--- src/rtl/design36_pkg.sv ---
// design36_pkg: shared definitions for the design36 registered adder.
//   DEFAULT_W        default operand/result width
//   design36_state_t handshake FSM state (IDLE: no result, DONE: result valid)
package design36_pkg;

    localparam int unsigned DEFAULT_W = 10;

    typedef enum logic {
        IDLE = 1'b0,
        DONE = 1'b1
    } design36_state_t;

endpackage

--- src/rtl/design36_adder.sv ---
// design36_adder: purely combinational W-bit unsigned adder.
// Ports:
//   a     [W-1:0] operand A
//   b     [W-1:0] operand B
//   sum   [W-1:0] (a + b) mod 2^W
//   carry         bit W of the (W+1)-bit sum
module design36_adder
    import design36_pkg::*;
#(
    parameter int unsigned W = DEFAULT_W
) (
    input  logic [W-1:0] a,
    input  logic [W-1:0] b,
    output logic [W-1:0] sum,
    output logic         carry
);

    logic [W:0] full_sum;

    // Zero-extend both operands so the carry lands in the top bit.
    always_comb begin
        full_sum = {1'b0, a} + {1'b0, b};
        sum      = full_sum[W-1:0];
        carry    = full_sum[W];
    end

endmodule

--- src/rtl/design36.sv ---
// design36: single-cycle registered W-bit adder with a start/valid handshake.
// A start pulse samples a/b; one cycle later y holds (a+b) mod 2^W and valid is
// high for that cycle. No backpressure; a start every cycle is legal.
// Build option: define DESIGN36_CARRY_OUT_EN to add the registered carry output.
// Ports:
//   clk    rising-edge clock
//   rst    synchronous reset, active-high (has priority over start)
//   start  operation request; operands sampled on the edge where start=1
//   a, b   [W-1:0] unsigned operands
//   y      [W-1:0] registered sum, holds between operations
//   carry  (DESIGN36_CARRY_OUT_EN only) registered bit W of a+b
//   valid  one-cycle pulse: y holds the result of the previous start
module design36
    import design36_pkg::*;
#(
    parameter int unsigned W = DEFAULT_W
) (
    input  logic         clk,
    input  logic         rst,
    input  logic         start,
    input  logic [W-1:0] a,
    input  logic [W-1:0] b,
    output logic [W-1:0] y,
`ifdef DESIGN36_CARRY_OUT_EN
    output logic         carry,
`endif
    output logic         valid
);

    design36_state_t state_q, state_d;
    logic [W-1:0]    y_q, y_d;
    logic [W-1:0]    adder_sum;

`ifdef DESIGN36_CARRY_OUT_EN
    logic            adder_carry;
    logic            carry_q, carry_d;
`else
    // Carry output of the adder is intentionally not consumed in this build.
    logic            adder_carry_unused;
`endif

    design36_adder #(
        .W (W)
    ) u_adder (
        .a     (a),
        .b     (b),
        .sum   (adder_sum),
`ifdef DESIGN36_CARRY_OUT_EN
        .carry (adder_carry)
`else
        .carry (adder_carry_unused)
`endif
    );

    // Next-state: valid follows start one cycle later; reset handled in the register.
    always_comb begin
        state_d = state_q;
        unique case (state_q)
            IDLE:    state_d = start ? DONE : IDLE;
            DONE:    state_d = start ? DONE : IDLE;
            default: state_d = IDLE;
        endcase
    end

    // Datapath enable: the mux keeps y untouched (and X-free) when start=0.
    always_comb begin
        y_d = y_q;
        if (start) begin
            y_d = adder_sum;
        end
    end

`ifdef DESIGN36_CARRY_OUT_EN
    always_comb begin
        carry_d = carry_q;
        if (start) begin
            carry_d = adder_carry;
        end
    end
`endif

    always_ff @(posedge clk) begin
        if (rst) begin
            state_q <= IDLE;
            y_q     <= '0;
        end else begin
            state_q <= state_d;
            y_q     <= y_d;
        end
    end

`ifdef DESIGN36_CARRY_OUT_EN
    always_ff @(posedge clk) begin
        if (rst) begin
            carry_q <= 1'b0;
        end else begin
            carry_q <= carry_d;
        end
    end

    assign carry = carry_q;
`endif

    assign y     = y_q;
    assign valid = (state_q == DONE);

endmodule

--- config.mk ---
export PLATFORM = asap7
export DESIGN_NAME = design36
export DESIGN_NICKNAME = d
export VERILOG_FILES = /design/src/rtl/design36_pkg.sv /design/src/rtl/design36_adder.sv /design/src/rtl/design36.sv
export SDC_FILE = /design/constraint.sdc
export NUM_CORES = 1
export LEC_CHECK = 0
export BUFFER_PORTS_ARGS = -buffer_cell BUFx2_ASAP7_75t_R
export CORE_ASPECT_RATIO = 1.5
export CORE_MARGIN = 2
export CORE_UTILIZATION = 55
export CORNER = WC
export CTS_BUF_LIST = BUFx4_ASAP7_75t_R
export DETAILED_ROUTE_END_ITERATION = 8
export PLACE_DENSITY = 0.85
export SLEW_MARGIN = 20
export SYNTH_ARGS = -nofsm -noshare
export SYNTH_HDL_FRONTEND = slang
export SYNTH_SLANG_ARGS = --single-unit
--- constraint.sdc ---
# times in ps, capacitances in fF
create_clock -name clk -period 740 [get_ports clk]
set_input_delay 185 -clock clk [delete_from_list [all_inputs] [get_ports clk]]
set_output_delay 185 -clock clk [all_outputs]
set_load 1 [all_outputs]
==> out/results.txt, run 1 <==
run status = complete, no violations
top post-synthesis cells by area = DFFHQNx1, XOR2x2, AND2x2, MAJx2, OA211x2
Post-layout nets = 169
CTS buffer count = 3
global-route wire length before repair = 423 µm
clk sink count = 11
clock transition at the registers of the reported paths = 23 ps
Yosys reg bits = 11
maximum VDD drop = 0.00153 V
via count = 1043
Tmin final = 457 ps
sequential area share after synthesis = 22.8%
Avg Inst Size Synth = 0.122 µm²
clock skew = 0 ps
Syn Nets = 139
Max Cap Viol = 0
post-CTS resize count = 0
DP Wirelength = 239 µm
RSZ-0062 raised after global routing = false
GR Util All Layers = 3.84%
area of the multi-input gates = 9.51 µm²
PwrDens = 2550 mW/mm²
Rel. slew slack = 58.1%
CP Data Required Time = 789 ps
GP Congestion = 0.473
num ports = 34
worst skew pair latency = 68 ps
Core Area = 24.1 µm²
num rows = 22
post-synthesis cell area = 14.1 µm²
kind of critical path = input port to flop
pin count of the biggest net entering global routing = 15
Fillers = 134
Hold Crit Start = y[5]$_SDFFE_PP0P_
Synth cell types = 22
predominant post-synthesis flop cell = DFFHQNx1
r2r setup slk = 500 ps
die outline height = 10.2 µm
final slew viol count = 0
Slew @ Worst Pin = 134 ps
share of cells above drive strength 1 = 61.8%
type of the worst min-delay path = flop to flop
GRT overflow = 0
area share of the largest cell type after synthesis = 22.8%
port bufs = 33
CP Capture Type = flop
vias per std cell = 5.55
Total Routed Length = 259 µm
crit path launch type = input port
diodes inserted = 0
Reg2Reg Launch Point = y[9]$_SDFFE_PP0P_
reg2reg end = y[9]$_SDFFE_PP0P_
CTS tree = done
Max Fclk = 2190 MHz
YS warnings = 1
Setup Total Neg Slack = 0 ps
final worst path period share = 61.7%
Synth top cells by count = INVx1, AND2x2, DFFHQNx1
final core occ = 72.2%
register area = 3.21 µm²
Die ar. = 82.8 µm²
reg2reg path depth = 4
first-pass detailed-route iteration total = 3
Yosys top cell by area = DFFHQNx1
CP Data Arrival Time = 506 ps
Initial Util = 58.4%
Post-CTS Hold Buffers = 0
Fin. Hold Viols = 0
slowest CP cell = MAJx2
Synth-to-Final Area Change = 23.7%
buffers plus inverters on the worst setup path = 2
Die X = 8.13 µm
Top delay family on crit path = adder cells
vias in the first global route = 1007
M3 usage in global routing = 7.78%
CTS root buf = BUFx4
static leakage = 185 nW
CP max stage delay = 53 ps
most common cell in the netlist = INVx1
M4 Track Usage GR = 1.91%
# Post-CTS Setup Buffers = 0
Routed WL per cell = 1.38 µm
CTS H-tree lvls = 1
GR peak layer = M3
worst hold path endpoint = y[5]$_SDFFE_PP0P_
worst hold stages = 2
endpoints failing setup = 0
gate count after technology mapping = 115
crit-path cells = BUFx2 -> AND2x2 -> FAx1 -> INVx1 -> MAJx2 -> MAJx2 -> XOR2x2 -> OA211x2
Residual DRC = 0
ANT nets after route = 0
asr flop ratio synth = 0%
grt M2 use = 6.47%
Crit path top cell by count = MAJx2
clock buffer depth = 2
largest fanout on the critical path = 5
drt initial violations = 6
## cell families after synthesis
logic type,synth area share (%)
xor gates and xnor gates,14.8
AOI/OAI and AO/OA,25.2
buffers and inverters,9.54
adders and majority gates,8.92
and+or+nand+nor,18.7
DFF,22.8
## worst register-to-register path, stage by stage, from the launching register on
cell and delay, ps:
DFFHQNx1 74, INVx1 18, OA21x2 37, OA211x2 54, OA211x2 54
## final cells by class
| cell class | count | share of cell area (%) |
|---|---|---|
| multi-input cells | 82 | 54.7 |
| repair buffers | 33 | 13.8 |
| clock inverters | 1 | 0.336 |
| inverters | 14 | 3.52 |
| well taps | 44 | 7.38 |
| clock buffers | 3 | 1.76 |
| flip-flops and latches | 11 | 18.5 |
## cells in the final DEF, fill, tap and decap left out, drive strengths merged, types with 8 or more instances in the layout
| cell type | instances |
|---|---|
| INV | 15 |
| NAND2 | 8 |
| MAJ | 8 |
| DFFHQN | 11 |
| BUF | 36 |
| XOR2 | 8 |
| OA211 | 8 |
| AND2 | 13 |
| AO21 | 10 |
## flip-flops by register name (all words and copies together) (netlist names)
signal  count
y          10
valid       1
## worst max path at each step
stage               start                end  slack [ps]  cells past startpoint
floorplan            a[0]  y[4]$_SDFFE_PP0P_         225                      8
global placement     a[0]  y[4]$_SDFFE_PP0P_         208                      8
detailed placement   a[0]  y[4]$_SDFFE_PP0P_         204                      8
CTS                  a[0]  y[4]$_SDFFE_PP0P_         282                      8
global route         a[0]  y[4]$_SDFFE_PP0P_         273                      8
finish               a[0]  y[4]$_SDFFE_PP0P_         283                      8
## metrics by stage
stage          hold slack (ps)  setup slack (ps)  cell area, µm²  std cells  power (mW)
2_1_floorplan             94.9               225            14.1        115      0.0306
3_3_place_gp              97.5               208            17.0        184      0.0342
6_report                  97.6               283            17.4        188      0.0444
5_1_grt                    103               273            17.4        188      0.0459
4_1_cts                   99.7               282            17.4        188      0.0446
3_5_place_dp              98.9               204            17.0        184      0.0345
## layer usage
metal  wire length [µm]  share of wire, %  vias to the layer above
M1                    -                 -                      437
M2                   90                35                      534
M3                  118                46                       55
M4                   27                10                       17
M5                   23               8.9                        0
M6                    0                 0                        0
M7                    0                 0                        -
## where the power goes
group,internal (mW),leakage (nW),switching [mW]
registers,0.0155,31.3,0.000488
logic,0.0101,148,0.00753
clock network,0.00595,5.66,0.00457
Note: power is estimated with default switching activity, not from simulation.
==> run 2: changes to the inputs <==
- CORE_UTILIZATION: 55 -> 53
- PLACE_DENSITY: 0.85 -> 0.82
- clock period: 740 -> 449 ps (I/O delays scaled with it)
==> out/results.txt, run 2 (synthesis results as in run 1) <==
run status = complete, no violations (unchanged)
diodes inserted = 0 (unchanged)
clock transition at the registers of the reported paths = 23 ps (about the same)
Total Routed Length = 270 µm (was 259 µm)
Post-layout nets = 174 (was 169)
largest fanout on the critical path = 4 (was 5)
CTS root buf = BUFx4 (unchanged)
Crit. Startpoint = a[0] (unchanged)
Fin. Hold Viols = 0 (unchanged)
Initial Util = 57.7% (was 58.4%)
GR Util All Layers = 3.99% (was 3.84%)
CP Capture Type = flop (unchanged)
post-route cell area = 17.8 µm² (was 17.4 µm²)
clk sink count = 11 (unchanged)
post-CTS resize count = 0 (unchanged)
most common cell after layout, fill and taps aside = BUFx2 (unchanged)
CTS buffer count = 3 (unchanged)
Slew @ Worst Pin = 88.5 ps (was 134 ps)
Post-CTS Hold Buffers = 0 (unchanged)
r2r setup slk = 208 ps (was 500 ps)
global-route wire length before repair = 438 µm (was 423 µm)
worst skew pair latency = 68 ps (about the same)
Die ar. = 84.6 µm² (was 82.8 µm²)
number of flip-flops in the largest register = 10 (unchanged)
first-pass detailed-route iteration total = 2 (was 3)
GRT overflow = 0 (unchanged)
vias in the first global route = 1054 (was 1007)
ANT nets after route = 0 (unchanged)
Die X = 8.20 µm (was 8.13 µm)
clock skew = 0 ps (unchanged)
num rows = 22 (unchanged)
final slew viol count = 0 (unchanged)
clock buffer depth = 2 (unchanged)
static leakage = 190 nW (was 185 nW)
commonest non-fill, non-tap cells in the layout = BUFx2, INVx1, AND2x2, DFFHQNx1, AO21x1 (unchanged)
DP Area = 17.4 µm² (was 17.0 µm²)
reg2reg path depth = 4 (unchanged)
Max Fclk = 2710 MHz
Setup Total Neg Slack = 0 ps (unchanged)
CTS H-tree lvls = 1 (unchanged)
die outline height = 10.3 µm (was 10.2 µm)
Core Area = 24.4 µm² (was 24.1 µm²)
via count = 1041 (was 1043)
Max Cap Viol = 0 (unchanged)
CP Data Required Time = 513 ps (was 789 ps)
port bufs = 33 (unchanged)
pin count of the biggest net entering global routing = 15 (unchanged)
type of the worst min-delay path = input port to flop (was flop to flop)
RSZ-0062 raised after global routing = false (unchanged)
share of cells above drive strength 1 = 63.1% (was 61.8%)
drt initial violations = 28 (was 6)
Synth-to-Final Area Change = 26.6% (was 23.7%)
final worst path period share = 82.2%
kind of critical path = input port to flop (unchanged)
endpoints failing setup = 0 (unchanged)
Residual DRC = 0 (unchanged)
Routed WL per cell = 1.40 µm (was 1.38 µm)
Worst Setup EP = y[8]$_SDFFE_PP0P_ (was y[4]$_SDFFE_PP0P_)
crit path launch type = input port (unchanged)
DP Wirelength = 248 µm (was 239 µm)
CP Data Arrival Time = 433 ps (was 506 ps)
Tmin final = 369 ps
Reg2Reg Launch Point = y[9]$_SDFFE_PP0P_ (unchanged)
Rel. slew slack = 72.3% (was 58.1%)
num ports = 34 (unchanged)
GP Congestion = 0.482 (was 0.473)
PwrDens = 4280 mW/mm² (was 2550 mW/mm²)
reg2reg end = y[9]$_SDFFE_PP0P_ (unchanged)
maximum VDD drop = 0.00227 V (was 0.00153 V)
vias per std cell = 5.39 (was 5.55)
# Post-CTS Setup Buffers = 0 (unchanged)
CTS tree = done (unchanged)
[run 2: cell count changes in the layout (fill, tap and decap cells not counted)]
cell	before	now
BUFx2	33	38
BUFx4	3	4
INVx2	1	0
[run 2: worst min-delay path by stage]
stage                                  from                 to  cells after the start
after floorplan           y[5]$_SDFFE_PP0P_  y[5]$_SDFFE_PP0P_                      2
after global placement    y[5]$_SDFFE_PP0P_  y[5]$_SDFFE_PP0P_                      2
after detailed placement  y[6]$_SDFFE_PP0P_  y[6]$_SDFFE_PP0P_                      2
after CTS                               rst  y[5]$_SDFFE_PP0P_                      3
after global routing                    rst  y[5]$_SDFFE_PP0P_                      3
final                                   rst  y[5]$_SDFFE_PP0P_                      3
[run 2: per-layer routing]
layer  global-route usage (%)  wire [µm]  part of all wire, %  vias to the layer above
M7                          0          0                    0                        -
M4                       1.65         24                  8.9                       19
M6                          0          0                    0                        0
M1                          -          -                    -                      447
M5                       3.38         26                  9.6                        0
M3                       8.01        129                   48                       58
M2                       6.49         90                   33                      517
[run 2: area by class of cell]
class	count	area [µm²]
Fill cell	146	6.59
Inverter	14	0.612
Tap cell	44	1.28
Multi-Input combinational cell	82	9.51
Sequential cell	11	3.21
Clock buffer	4	0.408
Timing Repair Buffer	38	2.77
[run 2: power by group]
group	leakage, nW	internal (mW)	switching (mW)
clock network	6.60	0.0124	0.00728
logic	152	0.0173	0.0126
registers	31.3	0.0256	0.000805
total	190	0.0553	0.0207
[run 2: worst max-delay path, cell delays in order]
cell and delay (ps):
BUFx2 25, AND2x2 33, FAx1 38, INVx1 25
MAJx2 45, MAJx2 50, BUFx2 35, AO21x1 34
AO211x2 36
[run 2: per-stage QoR]
stage	cells	setup WS, ps	utilization [%]	power [mW]	hold WS [ps]
after global placement	189	8.07	71.3	0.0570	98.0
final	193	80.1	73.0	0.0762	83.3
after floorplan	115	6.66	-	0.0504	94.9
after detailed placement	189	4.14	71.3	0.0575	98.0
after CTS	193	79.3	73.0	0.0767	83.2
after global routing	193	71.0	73.0	0.0789	83.3
==> run 3: changes to the inputs <==
- clock period: 449 -> 366 ps (I/O delays scaled with it)
==> out/results.txt, run 3 (synthesis results as in run 1) <==
num rows = 22 (unchanged)
kind of critical path = input port to flop (unchanged)
switching share of power = 28.7% (was 27.2%)
final slew viol count = 0 (unchanged)
Initial Util = 57.7% (unchanged)
largest fanout on the critical path = 4 (unchanged)
CP Data Arrival Time = 411 ps (was 433 ps)
crit path launch type = input port (unchanged)
CTS root buf = BUFx4 (unchanged)
post-CTS resize count = 0 (unchanged)
DP Area = 17.7 µm² (was 17.4 µm²)
Post-CTS Hold Buffers = 0 (unchanged)
pin count of the biggest net entering global routing = 10 (was 15)
clock transition at the registers of the reported paths = 23 ps (about the same)
Die ar. = 84.6 µm² (unchanged)
sw power = 26.3 µW (was 20.7 µW)
GRT overflow = 0 (unchanged)
CP Capture Type = flop (unchanged)
static leakage = 195 nW (was 190 nW)
Finished Layout Cells = 197 (was 193)
Core Area = 24.4 µm² (unchanged)
RSZ-0062 raised after global routing = false (unchanged)
final worst path period share = 94.6%
DP Wirelength = 249 µm (was 248 µm)
CP Data Required Time = 430 ps (was 513 ps)
CTS buffer count = 3 (unchanged)
worst skew pair latency = 69 ps (was 68 ps)
Max Cap Viol = 0 (unchanged)
global-route wire length before repair = 455 µm (was 438 µm)
diodes inserted = 0 (unchanged)
Fin. Hold Viols = 0 (unchanged)
placed cell count = 193 (was 189)
share of cells above drive strength 1 = 64.1% (was 63.1%)
num ports = 34 (unchanged)
register area = 3.21 µm² (unchanged)
Post-layout nets = 178 (was 174)
Residual DRC = 0 (unchanged)
Fillers = 130 (was 146)
number of flip-flops in the largest register = 10 (unchanged)
Setup Total Neg Slack = 0 ps (unchanged)
Design Power = 91.6 µW (was 76.2 µW)
CTS tree = done (unchanged)
vias in the first global route = 1094 (was 1054)
PwrDens = 5060 mW/mm² (was 4280 mW/mm²)
# Post-CTS Setup Buffers = 0 (unchanged)
drt initial violations = 19 (was 28)
endpoints failing setup = 0 (unchanged)
Logic pwr share = 41.0% (was 39.4%)
die outline height = 10.3 µm (unchanged)
commonest non-fill, non-tap cells in the layout = BUFx2, INVx1, AND2x2, DFFHQNx1, AO21x1 (unchanged)
Rel. slew slack = 74.8% (was 72.3%)
Clk network pwr share = 23.6% (was 25.9%)
Tmin final = 346 ps
GR Util All Layers = 4.05% (was 3.99%)
clk sink count = 11 (unchanged)
Max Fclk = 2890 MHz
Total Routed Length = 272 µm (was 270 µm)
clock skew = 0 ps (unchanged)
Flop pwr share = 35.4% (was 34.7%)
maximum VDD drop = 0.00238 V (was 0.00227 V)
Internal = 65.1 µW (was 55.3 µW)
most common cell after layout, fill and taps aside = BUFx2 (unchanged)
Slew @ Worst Pin = 80.5 ps (was 88.5 ps)
area of the multi-input gates = 9.56 µm² (was 9.51 µm²)
Routed WL per cell = 1.38 µm (was 1.40 µm)
ANT nets after route = 0 (unchanged)
post-route cell area = 18.1 µm² (was 17.8 µm²)
Die X = 8.20 µm (unchanged)
type of the worst min-delay path = input port to flop (unchanged)
via count = 1092 (was 1041)
CTS H-tree lvls = 1 (unchanged)
run status = complete, no violations (unchanged)
clock buffer depth = 2 (unchanged)
vias per std cell = 5.54 (was 5.39)
first-pass detailed-route iteration total = 3 (was 2)
GP Congestion = 0.501 (was 0.482)
Synth-to-Final Area Change = 28.7% (was 26.6%)
port bufs = 33 (unchanged)
-- run 3: cell types whose count changed in the layout (fill, tap and decap cells not counted) --
cell	previous run	this run
BUFx2	38	42
AND2x2	13	12
AND2x4	0	1
BUFx4	4	3
INVx2	0	1
-- run 3: per-layer routing --
| metal | wire length (µm) | share of wire (%) | track usage (%) |
|---|---|---|---|
| M2 | 98 | 36 | 6.99 |
| M3 | 125 | 46 | 7.91 |
| M4 | 20 | 7.4 | 1.26 |
| M5 | 27 | 9.9 | 3.66 |
| M6 | 0 | 0 | 0 |
| M7 | 0 | 0 | 0 |
-- run 3: layout make-up --
type,instances,area share (%)
clock inverters,1,0.322
repair buffers,42,16.9
multi-input cells,82,52.9
inverters,14,3.38
flip-flops and latches,11,17.7
well taps,44,7.09
clock buffers,3,1.69
-- run 3: power groups by stage --
stage | combinational [mW] | sequential (mW) | clock [mW]
2_1_floorplan | 0.0287 | 0.0332 | 0
3_3_place_gp | 0.0372 | 0.0333 | 0
3_5_place_dp | 0.0378 | 0.0333 | 0
4_1_cts | 0.0378 | 0.0324 | 0.0218
5_1_grt | 0.0394 | 0.0325 | 0.0227
6_report | 0.0376 | 0.0324 | 0.0216
-- run 3: worst max-delay path, stage by stage --
cell and delay, ps:
BUFx2 27, AND2x4 30, FAx1 45, INVx1 23, MAJx2 41, MAJx2 48
BUFx2 35, AO21x1 34, AO211x2 36
-- run 3: worst paths after layout --
| path | start | endpoint | slack [ps] | depth (start not counted) |
|---|---|---|---|---|
| worst max-delay path | b[0] | y[8]$_SDFFE_PP0P_ | 20 | 9 |
| worst min-delay path | rst | y[5]$_SDFFE_PP0P_ | 63 | 3 |
| worst max register to register | y[9]$_SDFFE_PP0P_ | y[9]$_SDFFE_PP0P_ | 127 | 4 |
| worst min register to register | y[5]$_SDFFE_PP0P_ | y[5]$_SDFFE_PP0P_ | 98 | 2 |
-- run 3: stage by stage --
step                      hold slack [ps]  util (%)  setup slack (ps)
after floorplan                      94.9         -             -42.7
after global placement               97.8      72.7             -52.5
after detailed placement             98.4      72.7             -57.9
after CTS                            63.1      74.2              18.9
after global routing                 63.7      74.2              11.1
final                                63.2      74.2              19.8
